File: config.mk
export PLATFORM = ihp-sg13g2
export DESIGN_NAME = serial_mem_bridge
export DESIGN_NICKNAME = d
export VERILOG_FILES = /design/src/rtl/serial_mem_bridge.sv
export SDC_FILE = /design/constraint.sdc
export NUM_CORES = 1
export LEC_CHECK = 0
export BUFFER_PORTS_ARGS = -buffer_cell sg13g2_buf_2
export CAP_MARGIN = 20
export CELL_PAD_IN_SITES_DETAIL_PLACEMENT = 2
export CELL_PAD_IN_SITES_GLOBAL_PLACEMENT = 2
export CORE_UTILIZATION = 50
export CTS_CLUSTER_DIAMETER = 60
export CTS_CLUSTER_SIZE = 8
export DETAILED_ROUTE_END_ITERATION = 6
export GPL_TIMING_DRIVEN = 0
export PLACE_DENSITY = 0.92
export SLEW_MARGIN = 40
export SYNTH_ARGS = -nofsm -noshare
export SYNTH_HDL_FRONTEND = slang
export SYNTH_SLANG_ARGS = --single-unit
File: constraint.sdc
create_clock -name clk -period 3.3 [get_ports clk]
set_input_delay 0.33 -clock clk [delete_from_list [all_inputs] [get_ports clk]]
set_output_delay 0.33 -clock clk [all_outputs]
set_load 0.01 [all_outputs]
File: src/rtl/serial_mem_bridge.sv
// Byte-serial bridge between cpu_core and on-chip instruction/data memories.
// Optional out-of-range address checking is enabled by defining SMB_RANGE_CHECK_EN.
module serial_mem_bridge #(
  parameter int unsigned DEPTH = 16,
  parameter int unsigned AW    = 4
) (
  input  logic          clk,
  input  logic          rst,
  input  logic [7:0]    out_bus,
  input  logic          bus_pc,
  input  logic          bus_mar,
  input  logic          bus_mdr,
  input  logic          halt,
  output logic [7:0]    in_bus,
  output logic          ard_data_ready,
  output logic          ard_receive_ready,
  input  logic          prog_we,
  input  logic [AW-1:0] prog_addr,
  input  logic [15:0]   prog_data,
  input  logic [AW-1:0] dbg_addr,
  output logic [15:0]   dbg_data
`ifdef SMB_RANGE_CHECK_EN
  ,
  output logic          range_err
`endif
);

  // Opcode-class encodings from the core package (low nibble of an instruction word).
  localparam logic [3:0] ITypeCode = 4'h2;
  localparam logic [3:0] MTypeCode = 4'h3;

  typedef enum logic [3:0] {
    StIdle, StAHi, StILo, StIHi, StXLo, StXHi,
    StDLo, StDHi, StWLo, StWHi, StTurn, StHalted
  } state_e;

  state_e          state_q, state_d;
  logic [15:0]     addr_q;
  logic            fetch_q;
  logic [7:0]      st_lo_q;
  logic [15:0]     instr_mem [DEPTH];
  logic [15:0]     data_mem  [DEPTH];

  logic [15:0]     addr_cur;
  logic [AW-1:0]   idx, idx_nx;
  logic            oor;
  logic [15:0]     instr_w, instr_w2, data_w;
  logic [7:0]      in_bus_d;
  logic            dr_d, rr_d;

  // In A_HI the high address byte is still on out_bus; use it before it is latched.
  assign addr_cur = (state_q == StAHi) ? {out_bus, addr_q[7:0]} : addr_q;
  assign idx      = addr_cur[AW-1:0];
  assign idx_nx   = idx + AW'(1);

`ifdef SMB_RANGE_CHECK_EN
  assign oor = (addr_cur >> AW) != 16'd0;
`else
  assign oor = 1'b0;
  logic unused_addr;
  assign unused_addr = ^addr_cur[15:AW];
`endif

  assign instr_w  = oor ? 16'hFFFF : instr_mem[idx];
  assign instr_w2 = oor ? 16'hFFFF : instr_mem[idx_nx];
  assign data_w   = oor ? 16'hFFFF : data_mem[idx];
  assign dbg_data = data_mem[dbg_addr];

  always_comb begin
    state_d = state_q;
    unique case (state_q)
      StIdle: begin
        if (halt)                   state_d = StHalted;
        else if (bus_pc || bus_mar) state_d = StAHi;
      end
      StAHi:    state_d = fetch_q ? StILo : (bus_mdr ? StWLo : StDLo);
      StILo:    state_d = StIHi;
      StIHi:    state_d = (instr_w[3:0] == ITypeCode || instr_w[3:0] == MTypeCode) ?
                          StXLo : StTurn;
      StXLo:    state_d = StXHi;
      StXHi:    state_d = StTurn;
      StDLo:    state_d = StDHi;
      StDHi:    state_d = StTurn;
      StWLo:    state_d = StWHi;
      StWHi:    state_d = StTurn;
      StTurn:   state_d = StIdle;
      StHalted: state_d = StHalted;
      default:  state_d = StIdle;
    endcase
  end

  // Outputs are registered, so they are decoded from the state being entered.
  always_comb begin
    in_bus_d = 8'h00;
    dr_d     = 1'b0;
    rr_d     = 1'b0;
    case (state_d)
      StIdle: rr_d = 1'b1;
      StILo:  begin dr_d = 1'b1; in_bus_d = instr_w[7:0];   end
      StIHi:  begin dr_d = 1'b1; in_bus_d = instr_w[15:8];  end
      StXLo:  begin dr_d = 1'b1; in_bus_d = instr_w2[7:0];  end
      StXHi:  begin dr_d = 1'b1; in_bus_d = instr_w2[15:8]; end
      StDLo:  begin dr_d = 1'b1; in_bus_d = data_w[7:0];    end
      StDHi:  begin dr_d = 1'b1; in_bus_d = data_w[15:8];   end
      default: ;
    endcase
  end

  always_ff @(posedge clk) begin
    if (!rst) begin
      state_q           <= StIdle;
      in_bus            <= 8'h00;
      ard_data_ready    <= 1'b0;
      ard_receive_ready <= 1'b0;
      addr_q            <= 16'h0000;
      fetch_q           <= 1'b0;
      st_lo_q           <= 8'h00;
      for (int i = 0; i < int'(DEPTH); i++) data_mem[i] <= 16'h0000;
`ifdef SMB_RANGE_CHECK_EN
      range_err         <= 1'b0;
`endif
    end else begin
      state_q           <= state_d;
      in_bus            <= in_bus_d;
      ard_data_ready    <= dr_d;
      ard_receive_ready <= rr_d;
      if (state_q == StIdle && !halt && (bus_pc || bus_mar)) begin
        addr_q[7:0] <= out_bus;
        fetch_q     <= bus_pc;
      end
      if (state_q == StAHi) addr_q[15:8] <= out_bus;
      if (state_q == StWLo) st_lo_q <= out_bus;
      if (state_q == StWHi && !oor) data_mem[idx] <= {out_bus, st_lo_q};
`ifdef SMB_RANGE_CHECK_EN
      if (state_q == StAHi && oor) range_err <= 1'b1;
`endif
    end
  end

  // Instruction memory survives reset; loads only land while the bridge is quiescent.
  always_ff @(posedge clk) begin
    if (prog_we && (state_q == StIdle || state_q == StHalted)) begin
      instr_mem[prog_addr] <= prog_data;
    end
  end

endmodule

# ---- Word-level counts from Yosys, hierarchy flattened
# Memories as Yosys holds them, arrays and structs flattened. A register that Yosys moved wholly into a read port is not among the register bits.
# Index checks and enable logic that the tools add are counted.
dict set report totals {
  ff_bits 31
  ramBits 512
  in_bits 39
  n_memories 2
}
# name words word_bits read_ports rd_clocked_by_memory_dff write_ports line
set memory_table {}
lappend memory_table {data_mem 16 16 2 1 16 42} ;# logic [15:0] data_mem [DEPTH];
lappend memory_table {instr_mem 16 16 2 1 1 41} ;# logic [15:0] instr_mem [DEPTH];
dict set report op_classes {
  add_sub_neg 1
  n_eq_ne 18
  muxes 22
  n_reduce_logical 12
}
# op n
set ops {}
lappend ops {{8-bit case mux with 6 select lines} 1}
lappend ops {{4-bit two-way mux} 10}
lappend ops {{4-bit case mux with 9 select lines} 1}
lappend ops {{4-bit by 3-bit equality test with 1-bit output, second input constant} 8}
lappend ops {{4-bit by 2-bit equality test with 1-bit output, second input constant} 6}
lappend ops {{16-bit two-way mux} 1}
lappend ops {{16-bit OR reduction} 1}
lappend ops {{4-bit equality test, second input constant} 3}
lappend ops {{1-bit two-way mux} 9}
lappend ops {{4-bit logical NOT} 2}
lappend ops {{6-bit OR reduction} 1}
lappend ops {{4-bit by 1-bit adder with 4-bit output, second input constant} 1}
lappend ops {{4-bit by 1-bit equality test with 1-bit output, second input constant} 1}
lappend ops {{1-bit logical AND} 3}
lappend ops {{1-bit logical OR} 3}
lappend ops {{3-bit OR reduction} 1}
lappend ops {{1-bit logical NOT} 1}

# ---- Longest topological paths before layout
# Gate-level depths: netlist (run 1).
dict set report logic_depth {
  ltp_word 7
  depth_mapped 12
}

# ---- Least setup slack after synthesis (run 1)
# OpenSTA, ideal clock, no wires.
dict set report synth_timing {
  path_kind {input to output}
  from {input dbg_addr[2]}
  to {output dbg_data[0]}
  arrival_time_ns 1.345
  t_required_ns 2.970
  path_slack_ns 1.625
  cell_stages 5
  path_buffers 3
  path_cell_list {buf_1 buf_1 buf_2 mux4_1 mux4_1}
}
dict set report synth_via {
  elab_chain_cells 1
}
# item line
set synth_lines {}
lappend synth_lines {{start: declaration} 20} ;# input logic [AW-1:0] dbg_addr,
lappend synth_lines {{memory read 16 x 16 bit} -}
lappend synth_lines {{end: declaration} 21} ;# output logic [15:0] dbg_data
# Every way passes these cells.

==> results of run 1 <==
==> logic make-up after synthesis <==
kind of cell | count (synthesis)
and+or+nand+nor | 700
buffers and inverters | 349
xor gates and xnor gates | 3
other | 1
AOI/OAI and AO/OA | 488
muxes | 538
DFF | 543
==> through the flow <==
stage | hold slack [ns] | cells | TNS (ns)
6_report | 0.1898 | 3547 | 0
5_1_grt | 0.1393 | 3547 | -0.002600
2_1_floorplan | 0.2761 | 3164 | 0
3_5_place_dp | 0.2962 | 3415 | -8.504
4_1_cts | 0.1382 | 3547 | 0
3_3_place_gp | 0.2855 | 3195 | 0
==> repair_timing <==
item                       CTS  global route
resized for setup           23             6
gates cloned                 0             0
hold buffers                 0             0
setup endpoints to repair    8             8
==> worst paths after layout <==
kind	startpoint	slack, ns	cells past startpoint	to
setup reg to reg	register	0.07	13	in_bus[5]
hold / removal	out_bus[2]	0.19	3	data_mem[14][10]
hold reg to reg	data_mem[8][7]	0.31	2	data_mem[8][7]
setup / recovery	register	0.07	13	in_bus[5]
==> metal layers <==
metal / global-route usage / up-vias / share of wire
Metal5: 0 / - / 0.0028
Metal3: 0.2673 / 2361 / 0.37
Metal4: 0.07193 / 83 / 0.15
Metal1: - / 11452 / -
Metal2: 0.5082 / 14537 / 0.48
==> layout make-up <==
type                    instances  area, sq um
plain buffers                 320         3259
clock buffers                 110         4772
clock inverters                22        156.0
fillers                      5890        43090
inverters                      29        157.9
multi-input cells            1729        24830
flip-flops and latches        543        26600
tie cells                     543         3941
repair buffers                251         1950
==> flip-flops by register name (all words and copies together) (netlist names), named ones only <==
name               flops
addr_q                 4
ard_data_ready         1
ard_receive_ready      1
data_mem             256
fetch_q                1
in_bus                 8
instr_mem            256
st_lo_q                8
state_q                4
==> critical path, cell delays in order, from the launching register on <==
cell and delay (ns):
sg13g2_dfrbpq_1 0.19, sg13g2_buf_8 0.09, sg13g2_buf_1 0.23, sg13g2_buf_4 0.21, sg13g2_buf_1 0.35, sg13g2_buf_2 0.25, sg13g2_buf_2 0.28, sg13g2_buf_2 0.22
sg13g2_buf_1 0.33, sg13g2_mux4_1 0.23, sg13g2_a22oi_1 0.13, sg13g2_a21oi_1 0.20, sg13g2_nor4_2 0.27, sg13g2_a21oi_2 0.10
==> Yosys cell counts <==
cell / instances
sg13g2_or2_1: 7
sg13g2_buf_8: 28
sg13g2_buf_16: 1
sg13g2_nor3_2: 1
sg13g2_buf_2: 115
sg13g2_mux4_1: 235
sg13g2_a22oi_1: 90
sg13g2_nand4_1: 2
sg13g2_nand2b_1: 30
sg13g2_and4_1: 4
sg13g2_and3_1: 2
sg13g2_buf_4: 32
sg13g2_o21ai_1: 309
sg13g2_xnor2_1: 3
sg13g2_a21oi_2: 10
sg13g2_nand3_1: 86
sg13g2_a21o_2: 1
sg13g2_nor4_1: 7
sg13g2_dfrbpq_1: 543
sg13g2_nand2_1: 422
sg13g2_tiehi: 1
sg13g2_nor3_1: 7
sg13g2_nor4_2: 1
sg13g2_mux2_1: 303
sg13g2_a21oi_1: 61
sg13g2_a221oi_1: 8
sg13g2_nor2b_1: 42
sg13g2_buf_1: 144
sg13g2_or3_1: 3
sg13g2_and2_1: 11
sg13g2_nor2_2: 2
sg13g2_inv_1: 29
sg13g2_a21o_1: 9
sg13g2_nand3b_1: 6
sg13g2_nor2_1: 65
sg13g2_nor2b_2: 2
==> power by group <==
group          switching [mW]  internal, mW
Sequential              0.882          10.7
Clock                    2.42          4.65
Combinational            2.56          2.34
Total                    5.86          17.7
==> flow_results.org, run 1 <==
** Floorplanning
- Chip width :: 366.1 um
- Tap cell count :: 0
- Overall die height :: 366.1 um
- Die ar. :: 134000 sq um
- Starting density of the core :: 0.5041
- # rows :: 87
- In this run the standard cell core region covers 108800 sq um.
- Number of I/O pins :: 65

** Synthesis
- Of the post-synthesis cell area, the part taken by muxes is 0.2636.
- Count of synthesis-stage warnings from yosys :: 1
- Summed over all instances, the cell type with the most area after synthesis is sg13g2_dfrbpq_1.
- Share of the synthesized area in compound gates (AO/OA/AOI/OAI) :: 0.08616
- The average instance in the mapped netlist occupies 20.91 sq um.
- Synthesis produced 2622 cells.
- Of the total synthesized cell area, the portion taken by XOR and XNOR cells is 0.0007944.
- After synthesis, the netlist uses 36 different library cells.
- By area the synthesized netlist is led by sg13g2_dfrbpq_1, sg13g2_mux4_1, sg13g2_mux2_1, sg13g2_nand2_1, sg13g2_o21ai_1.
- Post-synthesis share of cell area spent on and, or, nand and nor gates :: 0.1017
- Counting flops and latches in the post-synthesis netlist gives 543.
- Fraction of post-synthesis cell area in the top cell type by area :: 0.4853
- Part of the Yosys area used for sequential elements :: 0.4853
- Syn Std Cell Area :: 54820 sq um
- Main combinational cell family by area after synthesis :: multiplexers

** Run
- Across the run, the number of max-cap violations was 0.

** Worst setup path
- The critical path is of the reg2reg type.
- In this run the worst path has a maximum fanout of 8.
- The worst setup path is captured at a register.
- Type of origin of the critical path :: register
- Worst endpoint data arrival time :: 3.44 ns
- For the worst setup path, the data required time is 3.51 ns.

** Pwr
- The completed layout was analyzed and its total power is 23.59 mW.
- Ratio of total power to cell area :: 359.2 nW/um^2
- Static leakage power :: 3084 nW
- VDD sags by at most 7748 uV.

** Detailed routing
- DRC Markers :: 0
- For this run, the detailed router's first-pass iteration total came to 5.
- Using the TritonRoute via totals, the vias-per-cell ratio works out to 8.016.
- Summed over all nets, wire length on Metal3 after detailed routing comes to 78540 um.
- After the first detailed-routing iteration, the DRC count stood at 3145.
- Count of vias placed by the detailed router :: 28433
- After detailed routing, the average wire length per cell comes to 60.23 um.
- Metal2 wire length :: 102700 um
- Wires add up to 213600 um.
- In the detailed route, the total length drawn on Metal4 is 31790 um.
- In this run the remaining antenna-violating nets after routing total 0.

** Placement
- OpenSTA, run right after detailed placement, puts the worst setup slack at -1.190 ns.
- DP Area :: 60630 sq um
- Final estimated routing congestion in global placement :: 0.5539
- IO buf count :: 31
- DPL Wire Length :: 149400 um

** Timing
- In the finished design, the share of the clock period the worst path needs comes to 0.9787.
- Shortest clock period the worst path allows after layout :: 3.230 ns
- Headroom to the max-slew limit :: 0.7319
- The total count of max-transition violations in the final report was 0.
- Total of endpoints with negative setup slack in the final report :: 0
- Setup slack on the critical path of the routed design comes to 0.07022 ns.
- Measured slew at the worst slew-check pin :: 0.6723 ns
- Final Hold Vio Count :: 0
- Setup clock skew after layout :: 0.01404 ns
- Timing would allow up to 309.6 MHz.
- The number of max-fanout violations in the final report was 1.

** CTS
- CTS H-Tree Depth :: 4
- Clock Path Buffers :: 3
- TritonCTS clock tree :: done
- CTS placed an instance of sg13g2_buf_16 at the clock tree root.
- Post-CTS timing repair inserted 0 buffers for setup.
- Reg clk slew, reported paths :: 0.03 ns
- At the later pin of the worst-skew pair, clock insertion delay measures 0.35 ns.
- Clock tree synthesis found a total of 543 sinks.
- Cts bufs inserted :: 97

** Global route
- Maximum number of pins on one net before global-route repair :: 17
- The initial antenna violation count is 2.
- Remaining Overflow, GRT :: 0
- The first global-routing pass estimated 289000 um of wire.
- Overall fraction of global-route tracks in use :: 0.2043
- Vias in the first global route :: 27325

** Layout
- Final core utilization :: 0.6038
- 0 antenna diodes ended up in the layout.
- Nets@finish :: 3553
- Most frequent cells in the layout :: sg13g2_dfrbpq_1, sg13g2_tiehi, sg13g2_nand2_1
- Area growth from synthesis to layout :: 19.78%
- Once layout is done, the placed cells without fillers occupy 65670 sq um.
- Of the cells placed in the final design, the portion with a size suffix greater than 1 is 0.1037.

** Outcome
- Run status :: complete, but fails checks
- Violated checks :: fanout limit

** Worst hold path
- Hold crit path type :: in2reg
No activity file was read; power rests on OpenSTA's default activity.
==> inputs of run 2 (changes only) <==
--- a/config.mk
+++ b/config.mk
@@ -10,6 +10,7 @@
 export CELL_PAD_IN_SITES_DETAIL_PLACEMENT = 2
 export CELL_PAD_IN_SITES_GLOBAL_PLACEMENT = 2
 export CORE_UTILIZATION = 50
+export CTS_BUF_LIST = sg13g2_buf_8
 export CTS_CLUSTER_DIAMETER = 60
 export CTS_CLUSTER_SIZE = 8
 export DETAILED_ROUTE_END_ITERATION = 6
==> flow_results.org, run 2 (synthesized netlist as in run 1, its figures left out) <==
** Worst setup path
- The data required time at the worst endpoint came to 3.54 ns (+0.03 ns).
- The arrival time at the worst endpoint was 3.47 ns (+0.03 ns).
- Category of the most critical setup path :: reg2reg
- FF-to-FF setup slack :: 0.08 ns (about the same)
- Crit-path max FO :: 8 (unchanged)
- Worst R2R Path Depth :: 12 (-1)
- Worst r2r dst :: in_bus[2]
- Capturing element type of the critical path :: register
- Type of origin of the critical path :: register

** Layout
- Most frequent cells in the layout :: sg13g2_dfrbpq_1, sg13g2_tiehi, sg13g2_nand2_1
- Count of inserted antenna diode cells :: 0 (unchanged)
- Summed area of non-filler cells in the final layout :: 63460 sq um (-3.4%)
- Count of non-filler cells in the finished layout :: 3547 (unchanged)
- Nets@finish :: 3553 (unchanged)
- Fraction of layout instances using a drive strength above 1 :: 0.1035 (-0.0002819)
- Regs by FF count :: data_mem x256, instr_mem x256
- Final core utilization :: 0.5834 (-0.02034)
- Relative to the synthesized area, the layout overhead comes to 15.75%.

** Global route
- The global routing usage on Metal3 came to 0.2498 (-0.01756).
- The first-pass GRT wire length is 269800 um (-6.7%).
- The residual overflow from global routing is 0 (unchanged).
- Vias in the first global route :: 26375 (-3.5%)
- Metal4 track demand over resource in global routing :: 0.05930 (-0.01264)
- Metal2 usage :: 0.4759 (-0.03230)
- Maximum number of pins on one net before global-route repair :: 17 (unchanged)
- The initial antenna violation count was 1 (-1).
- After global routing, the most crowded layer is Metal2.
- The aggregate global-route resource usage came to 0.1901 (-0.01425).

** Detailed routing
- The post-detailed-routing wire length is 198700 um (-7.0%).
- The post-detailed-route via-to-cell ratio came to 7.709 (-3.8%).
- The average wire per standard cell came to 56.01 um (-7.0%).
- The detailed-routing iteration count for the pre-antenna-repair pass came to 5 (unchanged).
- DRC Markers :: 0 (unchanged)
- The number of antenna-violating nets in the routed design came to 0 (unchanged).
- The DRC violation total after the first TritonRoute iteration is 2896 (-7.9%).
- Count of vias placed by the detailed router :: 27343 (-3.8%)

** Placement
- Placed insts :: 3415 (unchanged)
- DPL Wire Length :: 149400 um (unchanged)
- Worst setup slack after placement :: -1.190 ns (unchanged)
- The weighted congestion reported at the end of routability-driven placement was 0.5539 (unchanged).
- DP Area :: 60630 sq um (unchanged)
- The count of input and output buffers came to 31 (unchanged).

** Timing
- Setup repair after global routing left no endpoint under its margin.
- The headroom to the max-slew limit came to 0.7361 (+0.004254).
- Final setup margin :: 0.07814 ns (+0.007923 ns)
- The share of the clock period used by the worst path was 0.9763 (-0.002401).
- The maximum clock rate came to 310.4 MHz (+0.25%).
- Final max-slew violation count :: 0 (unchanged)
- The hold violation count in the final report is 0 (unchanged).
- The final count of negative-setup-slack endpoints was 0 (unchanged).
- Setup clock skew after layout :: 0.01621 ns (+0.002174 ns)
- The minimum clock period after layout was 3.222 ns (-0.007923 ns).
- Max-fanout violation count :: 1 (unchanged)
- The actual transition at the worst max-transition pin is 0.6616 ns (-0.01067 ns).

** CTS
- CTS H-Tree Depth :: 4 (unchanged)
- Reg clk slew, reported paths :: 0.03 ns (about the same)
- CTS placed an instance of sg13g2_buf_8 at the clock tree root.
- Cts bufs inserted :: 97 (unchanged)
- TritonCTS clock tree :: done
- The maximum buffer depth of the clock tree came to 3 (unchanged).
- Clock latency reported for the late side of the worst-skew pair :: 0.40 ns (+0.05 ns)
- Clock sink total :: 543 (unchanged)

** Outcome
- The run finished, with violations left.
- Violated checks :: fanout limit

** Floorplanning
- The number of core rows came to 87 (unchanged).
- Core Region :: 108800 sq um (unchanged)
- Starting density of the core :: 0.5041 (unchanged)
- Tap cell count :: 0 (unchanged)
- Number of I/O pins :: 65 (unchanged)
- The x dimension of the die is 366.1 um (unchanged).
- The vertical die dimension came to 366.1 um (unchanged).
- Die ar. :: 134000 sq um (unchanged)

** Pwr
- The power density over cell area came to 326.2 nW/um^2 (-9.2%).
- The switching share of power is 0.2522 (+0.003843).
- Relative contribution of combinational cells to total power :: 0.230 (+0.022)
- Highest ir drop seen on vdd :: 8981 uV (+16%)
- The total chip power was 20.70 mW (-12%).
- Portion of total power attributed to sequential cells :: 0.558 (+0.066)
- Static leakage power :: 3139 nW (+1.8%)
- Cell internal pwr :: 15.48 mW (-13%)
- Net Sw Power :: 5.219 mW (-11%)
- The part of the total power dissipated in the clock network is 0.212 (-0.088).

** Run
- Count of max-cap constraint violations :: 0 (unchanged)

** Worst hold path
- Hold Crit Start :: bus_pc
- The path with the worst hold slack has its endpoint at fetch_q.
- Hold path cells :: 3 (unchanged)
- The worst hold path belongs to the class in2reg.
run 2: cell count changes in the layout (fill, tap and decap cells not counted), sizes merged:
cell	delta
buf	-3
inv	+3
run 2: what timing repair did:
action / in CTS / in global routing
hold buffers: 0 / 0
setup endpoints to repair: 8 / 8
resized for setup: 24 / 5
setup buffers: 0 / 0
run 2: area by class of cell:
cell class              count  area [sq um]
multi-input cells        1729         24830
clock inverters            25         188.7
tie cells                 543          3941
fillers                  6124         45310
clock buffers             107          2524
inverters                  29         157.9
plain buffers             320          3259
repair buffers            251          1954
flip-flops and latches    543         26600
run 2: worst max path at each step:
| stage | to | slack (ns) |
|---|---|---|
| detailed placement | in_bus[0] | -1.19 |
| global placement | in_bus[1] | 0.83 |
| floorplan | dbg_data[0] | 1.62 |
| finish | in_bus[2] | 0.08 |
| global route | in_bus[2] | 0.009 |
| CTS | in_bus[2] | 0.002 |
run 2: worst max-delay path, stage by stage, from the launching register on:
cell	delay [ns]
sg13g2_dfrbpq_1	0.19
sg13g2_buf_8	0.08
sg13g2_buf_1	0.23
sg13g2_buf_4	0.23
sg13g2_buf_1	0.32
sg13g2_buf_1	0.27
sg13g2_buf_1	0.51
sg13g2_mux4_1	0.31
sg13g2_a22oi_1	0.20
sg13g2_nand2_1	0.15
sg13g2_a22oi_1	0.22
sg13g2_and4_1	0.26
sg13g2_a21oi_2	0.10
run 2: power by group through the flow:
stage | Clock, mW | Combinational, mW | Sequential (mW)
after floorplan | 0 | 3.14 | 11.2
after global placement | 0 | 4.08 | 11.4
after detailed placement | 0 | 4.48 | 11.5
after CTS | 4.33 | 4.63 | 11.5
after global routing | 4.58 | 4.95 | 11.6
final | 4.40 | 4.76 | 11.5
run 2: stage by stage:
step	hold WS (ns)	TNS, ns
2_1_floorplan	0.2761	0
3_3_place_gp	0.2855	0
3_5_place_dp	0.2962	-8.504
4_1_cts	0.08313	0
5_1_grt	0.08213	0
6_report	0.1255	0
run 2: routing by layer:
| metal | share of wire | routed length (um) |
|---|---|---|
| Metal5 | 0.0065 | 1293 |
| Metal4 | 0.14 | 27140 |
| Metal3 | 0.37 | 73350 |
| Metal2 | 0.49 | 96890 |
==> inputs of run 3 (changes only) <==
--- a/config.mk
+++ b/config.mk
@@ -5,6 +5,7 @@
 export SDC_FILE = /design/constraint.sdc
 export NUM_CORES = 1
 export LEC_CHECK = 0
+export ABC_CLOCK_PERIOD_IN_PS = 3300
 export BUFFER_PORTS_ARGS = -buffer_cell sg13g2_buf_2
 export CAP_MARGIN = 20
 export CELL_PAD_IN_SITES_DETAIL_PLACEMENT = 2
@@ -16,6 +17,7 @@
 export DETAILED_ROUTE_END_ITERATION = 6
 export GPL_TIMING_DRIVEN = 0
 export PLACE_DENSITY = 0.92
+export RECOVER_POWER = 50
 export SLEW_MARGIN = 40
 export SYNTH_ARGS = -nofsm -noshare
 export SYNTH_HDL_FRONTEND = slang
==> constraint.sdc (replaced) <==
create_clock -name clk -period 3.3 [get_ports clk]
set_input_delay 0.66 -clock clk [delete_from_list [all_inputs] [get_ports clk]]
set_output_delay 0.66 -clock clk [all_outputs]
set_load 0.01 [all_outputs]
==> flow_results.org, run 3 (synthesized netlist as in run 1, its figures left out) <==
** Floorplanning
- The number of core rows came to 87 (unchanged).
- Number of I/O pins :: 65 (unchanged)
- The initial standard-cell utilization of the core is 0.5041 (unchanged).
- Core Region :: 108800 sq um (unchanged)
- Tap cell count :: 0 (unchanged)
- Chip width :: 366.1 um (unchanged)
- Die ar. :: 134000 sq um (unchanged)
- The vertical die dimension came to 366.1 um (unchanged).

** Layout
- Count of inserted antenna diode cells :: 0 (unchanged)
- In the final layout, the registers with the most flip-flops are data_mem x256, instr_mem x256.
- The final instance count without filler cells was 3547 (unchanged).
- Summed area of non-filler cells in the final layout :: 63050 sq um (-0.63%)
- The final core utilization was 0.5797 (-0.003704).
- Area growth from synthesis to layout :: 15.01%
- Most frequent cells in the layout :: sg13g2_dfrbpq_1, sg13g2_tiehi, sg13g2_nand2_1
- Fraction of layout instances using a drive strength above 1 :: 0.08120 (-0.02227)
- The count of fill cells added during filler insertion was 6168 (+0.72%).
- The final net count is 3553 (unchanged).

** Pwr
- The switching share of power is 0.2526 (+0.0004159).
- The sequential power share came to 0.559 (about the same).
- Pwr Total :: 20.66 mW (-0.20%)
- Ratio of total power to cell area :: 327.6 nW/um^2 (+0.43%)
- The part of the total power dissipated in the clock network was 0.213 (about the same).
- Cell internal pwr :: 15.44 mW (-0.26%)
- The maximum resistive drop on vdd is 8963 uV (-0.20%).
- The share of power burned in combinational logic was 0.228 (-0.002).
- Net Sw Power :: 5.217 mW (about the same)
- The leakage dissipation was 3147 nW (+0.23%).

** Outcome
- The flow ran to the end, but the final reports show violations.
- The final reports fail on fanout limit.

** CTS
- TritonCTS built the clock tree.
- The tree is rooted in a sg13g2_buf_8.
- The clock network latency to the later pin of the worst-skew pair came to 0.40 ns (about the same).
- The maximum buffer depth of the clock tree came to 3 (unchanged).
- The total of hold buffers inserted after clock tree synthesis came to 0 (unchanged).
- The clock-pin slew reported for the worst setup and hold paths after clock tree synthesis was 0.03 ns (about the same).
- Clock sink total :: 543 (unchanged)
- Cts bufs inserted :: 97 (unchanged)
- CTS H-Tree Depth :: 4 (unchanged)

** Worst setup path
- The arrival time at the worst endpoint came to 2.61 ns (-0.86 ns).
- STA classifies the critical path startpoint as an input port.
- Capturing element type of the critical path :: primary output
- The most critical setup path has its endpoint at dbg_data[14].
- The data required time at the worst endpoint was 2.64 ns (-0.90 ns).
- Worst r2r dst :: in_bus[2]
- FF-to-FF setup slack :: 0.12 ns (+0.04 ns)
- Delay-heaviest family, CP :: buffers and inverters
- The critical path is of the in2out type.
- CP startpoint :: dbg_addr[2]
- Crit-path max FO :: 8 (unchanged)
- The critical path depth in cells came to 8 (-4).
- The delay of the slowest critical-path stage was 0.41 ns (-0.10 ns).
- CP bufs+invs :: 6 (unchanged)
- On the critical path, the stage with the largest delay is an instance of sg13g2_mux4_1.
- Worst R2R Path Depth :: 16 (+4)
- Chain of cells forming the critical path :: buf_1, buf_1, buf_1, buf_2, buf_2, mux4_1, mux4_1, buf_2

** Run
- The number of maximum-capacitance constraint violations was 0 (unchanged).

** Global route
- Remaining Overflow, GRT :: 0 (unchanged)
- The first-pass GRT wire length is 269700 um (about the same).
- The maximum number of pins on one net before global-route repair is 17 (unchanged).
- The initial antenna violation count came to 1 (unchanged).
- The number of global-route vias before repair was 26361 (-0.053%).
- The aggregate global-route resource usage was 0.1900 (about the same).

** Placement
- The worst slack at placement is -1.190 ns (unchanged).
- Placed insts :: 3415 (unchanged)
- DP Area :: 60630 sq um (unchanged)
- The weighted congestion reported at the end of routability-driven placement came to 0.5539 (unchanged).
- The detailed placer's ending HPWL was 149400 um (unchanged).
- IO buf count :: 31 (unchanged)

** Timing
- The total negative slack for setup checks was 0 ns (unchanged).
- The total count of max-transition violations in the final report is 0 (unchanged).
- The minimum clock period after layout is 3.266 ns (+0.04429 ns).
- The share of the clock period used by the worst path was 0.9897 (+0.01342).
- The worst hold margin came to 0.3158 ns (+0.1903 ns).
- The final count of negative-setup-slack endpoints came to 0 (unchanged).
- Max-fanout violation count :: 1 (unchanged)
- The maximum clock rate came to 306.2 MHz (-1.4%).
- The slack of the critical path came to 0.03385 ns (-0.04429 ns).
- RSZ-0062 raised after global routing :: false
- Measured slew at the worst slew-check pin :: 0.5788 ns (-0.08281 ns)
- The headroom to the max-slew limit was 0.7692 (+0.03303).
- Final Hold Vio Count :: 0 (unchanged)
- Setup clock skew after layout :: 0.01659 ns (+0.0003730 ns)

** Detailed routing
- DRC Markers :: 0 (unchanged)
- Via-per-instance ratio :: 7.723 (+0.19%)
- The detailed-routing iteration count for the pre-antenna-repair pass is 5 (unchanged).
- The Metal4 layer wire length in the routed design was 27760 um (+2.3%).
- The count of vias placed by the detailed router came to 27395 (+0.19%).
- The post-detailed-routing wire length was 198800 um (about the same).
- Routed length on Metal3 :: 73840 um (+0.67%)
- WL/cell :: 56.04 um (about the same)
- The DRC violation total after the first TritonRoute iteration is 2954 (+2.0%).
- The wire length on Metal2 is 95910 um (-1.0%).
- Routed Antenna Nets :: 0 (unchanged)

** Worst hold path
- The tightest min-delay check is of the reg2reg type.
## run 3: how the worst min path moves through the flow
| stage | from | slack [ns] | end | depth (start not counted) |
|---|---|---|---|---|
| 2_1_floorplan | data_mem[12][15] | 0.28 | data_mem[12][15] | 2 |
| 3_3_place_gp | data_mem[8][15] | 0.29 | data_mem[8][15] | 2 |
| 3_5_place_dp | data_mem[8][7] | 0.30 | data_mem[8][7] | 2 |
| 4_1_cts | data_mem[8][11] | 0.31 | data_mem[8][11] | 2 |
| 5_1_grt | data_mem[11][15] | 0.33 | data_mem[11][15] | 2 |
| 6_report | data_mem[11][15] | 0.32 | data_mem[11][15] | 2 |
## run 3: routing by layer
| layer | GRT usage | part of all wire | up-vias |
|---|---|---|---|
| Metal1 | - | - | 11451 |
| Metal2 | 0.4753 | 0.48 | 13786 |
| Metal3 | 0.2501 | 0.37 | 2068 |
| Metal4 | 0.05945 | 0.14 | 90 |
| Metal5 | 0.002563 | 0.0063 | - |
## run 3: layout make-up
| cell class | count | area [sq um] | area share |
|---|---|---|---|
| Buffer | 320 | 2890 | 0.04584 |
| Sequential cell | 543 | 26600 | 0.4219 |
| Clock inverter | 25 | 188.7 | 0.002993 |
| Timing Repair Buffer | 251 | 1943 | 0.03082 |
| Tie cell | 543 | 3941 | 0.06250 |
| Inverter | 29 | 157.9 | 0.002504 |
| Multi-Input combinational cell | 1729 | 24810 | 0.3934 |
| Clock buffer | 107 | 2524 | 0.04003 |
## run 3: power by group through the flow
| stage | registers (mW) | logic, mW | clock network, mW |
|---|---|---|---|
| finish | 11.5 | 4.72 | 4.40 |
| global route | 11.6 | 4.91 | 4.58 |
| CTS | 11.5 | 4.62 | 4.33 |
| detailed placement | 11.5 | 4.48 | 0 |
| global placement | 11.4 | 4.08 | 0 |
| floorplan | 11.2 | 3.14 | 0 |
## run 3: what timing repair did
action                                  in CTS  in global routing
pin swaps                                    0                  0
setup buffers                                0                  0
resized for setup                           27                  6
hold endpoints to repair                     0                  0
cloned                                       0                  0
endpoints found under the setup margin      18                  9
## run 3: worst reg2reg max path, stage delays in order, from the launching register on
cell and delay (ns):
sg13g2_dfrbpq_1 0.19, sg13g2_buf_8 0.08, sg13g2_buf_2 0.20, sg13g2_buf_8 0.14, sg13g2_buf_1 0.22, sg13g2_buf_8 0.16, sg13g2_buf_4 0.18, sg13g2_buf_8 0.14
sg13g2_buf_4 0.20, sg13g2_buf_8 0.14, sg13g2_buf_4 0.21, sg13g2_mux4_1 0.29, sg13g2_a22oi_1 0.18, sg13g2_nand2_1 0.15, sg13g2_a22oi_1 0.21, sg13g2_and4_1 0.25
sg13g2_a21oi_2 0.09
